File: config.mk
export PLATFORM = ihp-sg13g2
export DESIGN_NAME = ias_dp_ctrl
export DESIGN_NICKNAME = d
export VERILOG_FILES = /design/src/rtl/ias_dp_ctrl.sv
export SDC_FILE = /design/constraint.sdc
export NUM_CORES = 1
export LEC_CHECK = 0
export CORE_MARGIN = 20
export CORE_UTILIZATION = 30
export CTS_CLUSTER_DIAMETER = 80
export DETAILED_ROUTE_END_ITERATION = 8
export DONT_BUFFER_PORTS = 1
export PLACE_DENSITY_LB_ADDON = 0.1
export SLEW_MARGIN = 5
export SYNTH_ARGS = -nofsm -noshare
export SYNTH_HDL_FRONTEND = slang
export SYNTH_SLANG_ARGS = --single-unit
export TNS_END_PERCENT = 100
File: constraint.sdc
create_clock -name clk -period 1.2 [get_ports clk]
set_input_delay 0.24 -clock clk [delete_from_list [all_inputs] [get_ports clk]]
set_output_delay 0.24 -clock clk [all_outputs]
set_load 0.02 [all_outputs]
File: src/rtl/ias_dp_ctrl.sv
// ias_dp_ctrl: command sequencer for the IAS increment/accumulate datapath and its scan register; define IAS_CTRL_ABORT_EN to add a RUN abort input
module ias_dp_ctrl #(
  parameter int WIDTH = 32,
  parameter int CNT_W = 16
) (
  input  logic             clk,
  input  logic             reset,
  input  logic             cmd_valid,
  output logic             cmd_ready,
  input  logic [1:0]       cmd_op,
  input  logic [WIDTH-1:0] cmd_data,
  output logic             rsp_valid,
  input  logic             rsp_ready,
  output logic [WIDTH-1:0] rsp_data,
  output logic             busy,
  output logic [WIDTH-1:0] dp_data_in,
  output logic             dp_reg_en,
  output logic             dp_reg_sel,
  output logic             dp_sen,
  output logic             dp_scan_ce,
  output logic             dp_sin,
  input  logic             dp_sout
`ifdef IAS_CTRL_ABORT_EN
  ,
  input  logic             abort
`endif
);
  localparam int SW = $clog2(WIDTH + 1);
  typedef enum logic [2:0] {IDLE, LOAD, RUN, SHIFT, RESP} state_t;
  state_t state, state_nx;
  logic [CNT_W-1:0] rcnt;
  logic [SW-1:0] scnt;
  logic [WIDTH-1:0] wbuf, cap;
  logic swap, acc, run_stop;
  assign acc = cmd_valid & cmd_ready;
`ifdef IAS_CTRL_ABORT_EN
  assign run_stop = abort;
`else
  assign run_stop = 1'b0;
`endif
  always_comb begin
    state_nx = state;
    case (state)
      IDLE: if (acc) state_nx = cmd_op == 2'd0 ? LOAD :
                                cmd_op == 2'd1 ? (cmd_data[CNT_W-1:0] == '0 ? IDLE : RUN) : SHIFT;
      LOAD: state_nx = IDLE;
      RUN: if (run_stop || rcnt == CNT_W'(1)) state_nx = IDLE;
      SHIFT: if (scnt == SW'(1)) state_nx = RESP;
      RESP: if (rsp_ready) state_nx = IDLE;
      default: state_nx = IDLE;
    endcase
  end
  always_ff @(posedge clk) begin
    if (reset) begin
      state <= IDLE;
      rcnt <= '0;
      scnt <= '0;
      swap <= 1'b0;
      wbuf <= '0;
      cap <= '0;
      dp_data_in <= '0;
    end else begin
      state <= state_nx;
      if (acc) begin
        rcnt <= cmd_data[CNT_W-1:0];
        scnt <= SW'(WIDTH);
        swap <= cmd_op == 2'd3;
        wbuf <= cmd_data;
        if (cmd_op == 2'd0) dp_data_in <= cmd_data;
      end else if (state == RUN) begin
        rcnt <= rcnt - 1'b1;
      end else if (state == SHIFT) begin
        scnt <= scnt - 1'b1;
        cap <= {cap[WIDTH-2:0], dp_sout};
        wbuf <= {wbuf[WIDTH-2:0], 1'b0};
      end
    end
  end
  assign cmd_ready = state == IDLE;
  assign busy = state != IDLE;
  assign dp_reg_en = state == LOAD || state == RUN;
  assign dp_reg_sel = state == LOAD;
  assign dp_sen = state == SHIFT;
  assign dp_scan_ce = state == SHIFT;
  assign dp_sin = dp_sen & (swap ? wbuf[WIDTH-1] : dp_sout);
  assign rsp_valid = state == RESP;
  assign rsp_data = cap;
endmodule
# Yosys cells after proc, flatten, opt, wreduce, memory -nomap -nowiden
# Cells that the tools add are included.
[word_totals]
regBits = 122
latchBits = 0
ramBits = 0
mem_bits_ro = 0
out_inout_bits = 72
n_memories = 0
[op_classes]
n_addsub = 2
mul = 0
n_div = 0
magnitude_cmp = 0
n_eq_ne = 13
shift = 0
mux = 17
bitwise_logic = 4
n_reduce_logical = 13
[op_table]
columns = ["operator", "n"]
rows = [
  ["32-bit two-way mux", 3],
  ["16-bit two-way mux", 2],
  ["6-bit two-way mux", 3],
  ["16-bit by 1-bit == test with 1-bit output (second input constant)", 1],
  ["16-bit logical NOT", 1],
  ["16-bit by 1-bit subtractor with 16-bit output (second input constant)", 1],
  ["3-bit two-way mux", 4],
  ["3-bit one-hot mux with 4 select lines", 1],
  ["3-bit by 2-bit == test with 1-bit output (second input constant)", 2],
  ["6-bit by 1-bit == test with 1-bit output (second input constant)", 1],
  ["2-bit two-way mux", 3],
  ["2-bit by 1-bit != test with 1-bit output (second input constant)", 3],
  ["2-bit AND reduction", 3],
  ["6-bit by 1-bit subtractor with 6-bit output (second input constant)", 1],
  ["2-bit != test (second input constant)", 2],
  ["4-bit AND reduction", 1],
  ["2-bit nonzero test", 2],
  ["3-bit by 1-bit == test with 1-bit output (second input constant)", 1],
  ["3-bit == test (second input constant)", 1],
  ["3-bit logical NOT", 1],
  ["3-bit AND reduction", 1],
  ["3-bit nonzero test", 1],
  ["1-bit bitwise AND", 2],
  ["2-bit by 1-bit == test with 1-bit output (second input constant)", 1],
  ["other kinds (6)", 7],
]

# Depth between registers and ports, before layout
# Gate-level depths: netlist of run 1.
[logic_depth]
depth_word = 6
ltp_mapped = 9
depth_no_buf = 5

# Worst setup path before layout of run 1
# OpenSTA, ideal clock, no wires.
[synth_path]
kind = "register to output"
startpoint = "register state[0]"
endpoint = "output port dp_sin"
t_arrival_ns = 0.901
required_ns = 0.960
setup_slack_ns = 0.059
path_stages_with_launch = 7
cell_sequence = "dfrbpq_1 -> buf_4 -> nand3b_1 -> buf_2 -> buf_1 -> buf_1 -> a21oi_1"
[synth_between]
elab_chain_cells = 2
[synth_rtl]
columns = ["item", "line", "text"]
rows = [
  ["start: declaration", "30", "state_t state, state_nx;"],
  ["start signal: assignment", "63", "state <= state_nx;"],
  ["3-bit by 2-bit == test with 1-bit output", "83", "assign dp_sen = state == SHIFT;"],
  ["1-bit bitwise AND", "85", "assign dp_sin = dp_sen & (swap ? wbuf[WIDTH-1] : dp_sout);"],
  ["end: declaration", "21", "output logic dp_sin,"],
]
# Every way passes these cells.

# Worst setup path in the final report of run 1
[layout_path]
startpoint = "register state[2]"
endpoint = "output port dp_sin"
# The elaborated chain is that of the path after synthesis.

==> results of run 1 <==
-- where the power goes --
part | switching, uW | internal, uW
Clock | 1600 | 3960
Combinational | 467 | 507
Sequential | 96.4 | 5730
Total | 2170 | 10200
-- timing repair --
item / in CTS / in global routing
setup endpoints to repair: 40 / 114
pin swaps: 4 / 48
hold endpoints to repair: 66 / 5
setup buffers: 16 / 15
cloned: 1 / 0
gates resized for setup: 33 / 199
hold buffers: 34 / 5
-- logic make-up (layout without fill, tap and decap cells) --
group	after synthesis	after routing	share of synthesized area [%]
simple gates	303	303	23.04
xor+xnor	5	5	0.6763
other cells	1	122	0.06763
compound gates	139	139	13.00
flops	122	122	55.69
mux	16	16	2.722
buf+inv	60	214	4.801
-- flip-flops by register name, summed over array words and instances (netlist names) --
name / flops
rcnt: 16
state: 3
scnt: 6
wbuf: 32
dp_data_in: 32
swap: 1
rsp_data: 32
-- how the worst max path moves through the flow --
| stage | startpoint | endpoint | slack (ns) |
|---|---|---|---|
| 6_report | state[2] | dp_sin | -0.16 |
| 5_1_grt | state[2] | dp_sin | -0.26 |
| 4_1_cts | state[2] | dp_sin | -0.20 |
| 3_5_place_dp | state[0] | dp_data_in[28] | -0.03 |
| 3_3_place_gp | state[0] | dp_data_in[2] | -0.01 |
| 2_1_floorplan | state[0] | dp_sin | 0.06 |
-- Yosys cell counts --
cell      instances  area share (%)
a22oi_1           8            0.81
a21oi_2           3            0.41
xor2_1            1            0.14
xnor2_1           4            0.54
mux2_2            1            0.19
nor2b_1           2            0.17
or4_1             3            0.41
a21o_2            3            0.41
nor4_1            6            0.61
buf_8             3            0.66
tiehi             1           0.068
buf_1            33             2.2
or2_1             4            0.34
dfrbpq_1        122              56
nor2_1           28             1.9
and4_1            1            0.14
nor2_2            3            0.30
nand2_1         171              12
inv_1             8            0.41
buf_4             3            0.41
nor4_2            1            0.20
a21oi_1         102             8.6
nand3b_1          2            0.24
nand2b_1          6            0.51
nor3_1           31             2.6
and2_1           25             2.1
nand3_1          12             1.0
mux2_1           15             2.5
or4_2             1            0.15
o21ai_1           7            0.59
or3_1             4            0.47
a221oi_1         16             2.2
nand4_1           3            0.30
buf_2            13             1.1
-- per-layer routing --
layer   GRT usage (%)  up-vias  routed length (um)
Metal1              -     2727                   -
Metal2          16.51     2375               14420
Metal3          11.03       47               12020
Metal4              0        0                 386
Metal5              0        -                   0
-- worst register-to-register path: cells and delay by family, from the launching register on --
kind	cells	stage delay (ns)
flops	1	0.18
buf+inv	4	0.35
xor+xnor	1	0.08
simple gates	4	0.49
-- area by class of cell --
cell class              instances  area (um2)
tie cells                     122       885.4
clock inverters                 6       32.66
repair buffers                151        2644
clock buffers                  49        1504
multi-input cells             463        4756
inverters                       8       67.13
flip-flops and latches        122        5980
fillers                      2073       19070
-- through the flow --
step | hold slack, ns | utilization [%] | setup WS (ns) | total power, uW | setup TNS (ns)
after global placement | 0.2906 | 34.27 | -0.01097 | 6467 | -0.1060
final | -0.04260 | 45.42 | -0.1586 | 12370 | -0.9867
after floorplan | 0.2803 | - | 0.05910 | 6304 | 0
after global routing | 0.0008546 | 45.42 | -0.2598 | 12750 | -6.134
after CTS | 0.002872 | 41.26 | -0.1962 | 12220 | -0.9799
after detailed placement | 0.2968 | 34.27 | -0.02761 | 6474 | -0.5261
==> run_results.csv, run 1 <==
group,metric,value,unit
outcome,outcome,"finished, violations left",
outcome,violations,"hold timing, fanout limit, setup timing",
die,start_util,30.72,%
synthesis,synth-warning-count,1,
cells_and_area,stdcell_area,15870,um2
setup_path,crit_path_top_delay_cell,"dfrbpq_2",
global_routing,antenna_found_initial,0,
setup_path,critPathMaxStageDelay,0.18,ns
timing,drv_fanout,1,
pwr,p_leak,1.318,uW
die,core-area,34940,um2
setup_path,arrival,1.12,ns
clock_tree,ctsLongestPathBuffers,3,
cells_and_area,area_delta_synth_final,47.86,%
setup_path,path_cells,"buf_8, nand3b_1, buf_4, buf_8, a21oi_2, buf_8",
global_routing,grt.overflow.total,0,
clock_tree,cts_root_buf,"buf_8",
route,dr.pass1.iters,4,
cells_and_area,drive_gt1_share,27.90,%
cells_and_area,diodes,0,
global_routing,grt_use_total,6.744,%
synthesis,post_synth_num_cell_types,34,
timing,fmax,0.7360,GHz
timing,hold_viol_final,30,
global_routing,grt_pass1_wl,39640,um
setup_path,regToRegEndpoint,"scnt[4]",
synthesis,avgSynthCellArea,16.61,um2
die,taps,0,
die,die_w,229.1,um
die,num_rows,49,
place,gp_congestion,0.5368,
setup_path,reg2reg_depth,9,
die,die-area,52510,um2
setup_path,path_depth,6,
timing,period_needed,1.359,ns
setup_path,path_max_fanout,3,
setup_path,r2r_start,"state[2]",
setup_path,regToRegSetupSlack,-0.03,ns
synthesis,ys_seq_area_share,55.69,%
setup_path,path_buf_inv,4,
timing,setup_viol,12,
setup_path,worst_setup_path_start_kind,"register",
clock_tree,htreeDepth,5,
route,vias,5149,
route,wire_per_inst,29.12,um
timing,rsz0062_at_grt,"yes",
synthesis,synth_area,10730,um2
clock_tree,cts_tree,"done",
pwr,power_density,779.3,nW/um2
timing,worst_slack,-0.1586,ns
min_path,hold_depth,1,
timing,hold_ws,-0.04260,ns
synthesis,synth_cells,646,
min_path,whs_endpoint,"rcnt[12]",
clock_tree,cts_buffers,49,
place,dp_cells,795,
clock_tree,clk_pin_slew_worst_paths,0.02,ns
route,drc_errors,0,
setup_path,critPathRequiredTime,0.96,ns
place,dp_hpwl,18610,um
timing,slew-limit-headroom,88.31,%
setup_path,path_class,"reg -> out",
cells_and_area,layout_commonest_cell,"tiehi",
global_routing,grt_max_degree,95,
clock_tree,clk_latency,0.37,ns
route,drtIter0Drc,203,
timing,skew,0.004101,ns
setup_path,cpLargestDelayFamily,"buffers and inverters",
timing,min_period_over_period,113.2,%
flow_run,maxCapViolCount,0,
route,wl,26820,um
clock_tree,cts_sinks,122,
synthesis,synth-seq-cells,122,
timing,worst_slew_pin_slew,0.2932,ns
min_path,hold_path_class,"in -> reg",
route,ant_nets,0,
pwr,ir_drop,16.33,mV
die,fp.dieH,229.1,um
route,avgViaCountPerCell,5.591,
cells_and_area,layout_common_cells,"tiehi (122), dfrbpq_1 (120), nand2_1 (99), nand2_2 (72), a21oi_1 (72)",
min_path,hold_start,"reset",
setup_path,crit_path_frequent_cell,"buf_8",
place,portBuffers,0,
place,postPlaceCellArea,11980,um2
cells_and_area,finalNonFillerCells,921,
die,ios,111,
cells_and_area,layout.nets,956,
setup_path,crit_path_end_kind,"output pin",
global_routing,first_global_vias,5384,
timing,slew_violations,0,
Note: power is estimated with default switching activity, not from simulation.
==> inputs of run 2 (changes only) <==
--- a/config.mk
+++ b/config.mk
@@ -10,6 +10,7 @@
 export CTS_CLUSTER_DIAMETER = 80
 export DETAILED_ROUTE_END_ITERATION = 8
 export DONT_BUFFER_PORTS = 1
+export GPL_ROUTABILITY_DRIVEN = 0
 export PLACE_DENSITY_LB_ADDON = 0.1
 export SLEW_MARGIN = 5
 export SYNTH_ARGS = -nofsm -noshare
==> constraint.sdc (replaced) <==
create_clock -name clk -period 1.21 [get_ports clk]
set_input_delay 0.242 -clock clk [delete_from_list [all_inputs] [get_ports clk]]
set_output_delay 0.242 -clock clk [all_outputs]
set_load 0.02 [all_outputs]
==> run_results.csv, run 2 (synthesis gave the netlist of run 1 again) <==
group,metric,value,unit
pwr,p_clk_share,45.4,%
setup_path,crit_path_top_delay_cell,"dfrbpq_2",
cells_and_area,drive_gt1_share,19.44,%
clock_tree,cts_buffers,49,
setup_path,path_cells,"buf_8, nand3b_1, buf_8, buf_16, a21oi_2, buf_8",
route,wl,27130,um
setup_path,crit_path_end_kind,"output pin",
setup_path,worst_setup_path_start_kind,"register",
route,wire_per_inst,29.46,um
timing,min_period_over_period,112.6,%
pwr,internal-power,10050,uW
global_routing,first_global_vias,5383,
route,drc_errors,0,
timing,skew,0.009834,ns
clock_tree,cts_sinks,122,
cells_and_area,diodes,0,
global_routing,grt_use_total,6.815,%
cells_and_area,layout_commonest_cell,"nand2_1",
setup_path,critPathMaxStageDelay,0.19,ns
timing,fin_setup_tns,-2.418,ns
global_routing,antenna_found_initial,0,
clock_tree,cts_root_buf,"buf_8",
timing,setup_viol,56,
clock_tree,htreeDepth,5,
timing,fmax,0.7338,GHz
setup_path,crit_path_frequent_cell,"buf_8",
clock_tree,clk_latency,0.37,ns
outcome,outcome,"finished, violations left",
pwr,p_sw,2148,uW
timing,slew_violations,0,
min_path,hold_start,"reset",
setup_path,reg2reg_depth,11,
pwr,power_density,800.9,nW/um2
min_path,hold_depth,1,
timing,hold_ws,-0.04217,ns
timing,drv_fanout,1,
min_path,whs_endpoint,"wbuf[14]",
pwr,p_leak,1.334,uW
global_routing,grt_max_degree,70,
clock_tree,cts_tree,"done",
die,die_w,229.1,um
timing,worst_slew_pin_slew,0.3115,ns
setup_path,path_class,"reg -> out",
die,start_util,30.72,%
die,fp.dieH,229.1,um
die,die-area,52510,um2
pwr,ir_drop,15.96,mV
setup_path,path_buf_inv,4,
setup_path,path_max_fanout,3,
route,dr.pass1.iters,4,
setup_path,arrival,1.12,ns
pwr,p_seq_share,47.3,%
clock_tree,clk_pin_slew_worst_paths,0.03,ns
global_routing,grt.overflow.total,0,
place,dp_hpwl,18490,um
die,ios,111,
cells_and_area,finalNonFillerCells,921,
place,portBuffers,0,
cells_and_area,layout.nets,956,
outcome,violations,"hold timing, fanout limit, setup timing",
place,dp_cells,792,
die,core-area,34940,um2
clock_tree,ctsLongestPathBuffers,3,
cells_and_area,layout_common_cells,"nand2_1 (153), tiehi (122), dfrbpq_1 (120), a21oi_1 (84), buf_8 (53)",
route,avgViaCountPerCell,5.701,
timing,hold_viol_final,57,
flow_run,maxCapViolCount,0,
route,vias,5251,
setup_path,regToRegSetupSlack,-0.06,ns
timing,slew-limit-headroom,87.58,%
timing,worst_slack,-0.1528,ns
min_path,hold_path_class,"in -> reg",
setup_path,critPathRequiredTime,0.97,ns
route,drtIter0Drc,171,
pwr,swShare,17.60,%
die,taps,0,
timing,period_needed,1.363,ns
cells_and_area,area_delta_synth_final,41.99,%
timing,rsz0062_at_grt,"yes",
global_routing,grt_pass1_wl,40060,um
setup_path,path_depth,6,
setup_path,r2r_start,"state[2]",
pwr,power_frac_comb,7.3,%
setup_path,regToRegEndpoint,"wbuf[4]",
route,ant_nets,0,
setup_path,cpLargestDelayFamily,"buffers and inverters",
die,num_rows,49,
==> run 2: changes by cell type in the layout (fill, tap and decap cells not counted), moves of 2 or more <==
cell / delta
buf_16: -5
nand2_2: -54
buf_8: -11
nor2_2: -5
a21oi_1: +12
buf_2: +8
buf_1: +5
nand2_1: +54
buf_4: +2
nor2_1: +5
a21oi_2: -12
==> run 2: how the worst max path moves through the flow <==
stage / slack, ns / startpoint / to
global route: -0.23 / state[2] / dp_sin
floorplan: 0.07 / state[0] / dp_sin
CTS: -0.16 / state[2] / dp_sin
finish: -0.15 / state[2] / dp_sin
global placement: 0.02 / state[2] / wbuf[27]
detailed placement: -0.10 / state[0] / rsp_data[16]
==> run 2: layout make-up <==
cell class                 count  area [um2]
fill                        2133       19700
sequential                   122        5980
multi-input combinational    463        4471
timing repair buffer         151        2312
clock buffer                  49        1504
tie                          122       885.4
inverter                       8       54.43
clock inverter                 6       32.66
==> run 2: worst reg2reg max path: stages, from the launching register on <==
cell and delay, ns:
dfrbpq_2 0.19, buf_8 0.07, nand3b_1 0.13, buf_8 0.12, buf_8 0.08, buf_16 0.07, buf_16 0.07, buf_16 0.07
buf_16 0.08, mux2_1 0.14, nand2_2 0.06, a21oi_2 0.07
==> run 2: power groups by stage <==
stage                     registers [uW]  logic, uW  clock network [uW]
after floorplan                     5790        461                   0
after global placement              5810        584                   0
after detailed placement            5820        590                   0
after CTS                           5780        747                5610
after global routing                5790        979                5820
final                               5780        893                5540
==> run 2: metal layers <==
layer	part of all wire, %	up-vias	global-route usage (%)	routed length (um)
Metal4	2.5	0	0.1093	691
Metal3	45	109	11.01	12300
Metal1	-	2730	-	-
Metal2	52	2412	16.75	14140
Metal5	0	-	0	0
==> run 2: per-stage QoR <==
stage          cell area, um2  utilization, %  power [uW]  setup slack (ns)  hold slack [ns]
3_5_place_dp            11910           34.09        6407           -0.1043           0.2950
3_3_place_gp            11900           34.07        6397           0.01525           0.2936
2_1_floorplan           11610               -        6252           0.06710           0.2803
4_1_cts                 14360           41.11       12130           -0.1593        0.0009810
6_report                15240           43.62       12200           -0.1528         -0.04217
5_1_grt                 15240           43.62       12590           -0.2293         0.003741
==> run 2: what timing repair did <==
action                                 in CTS  in global routing
endpoints found under the hold margin      71                  2
pin swaps                                   6                 32
resized for setup                          35                101
setup buffers                              15                 15
setup endpoints to repair                  16                115
hold buffers                               39                  1
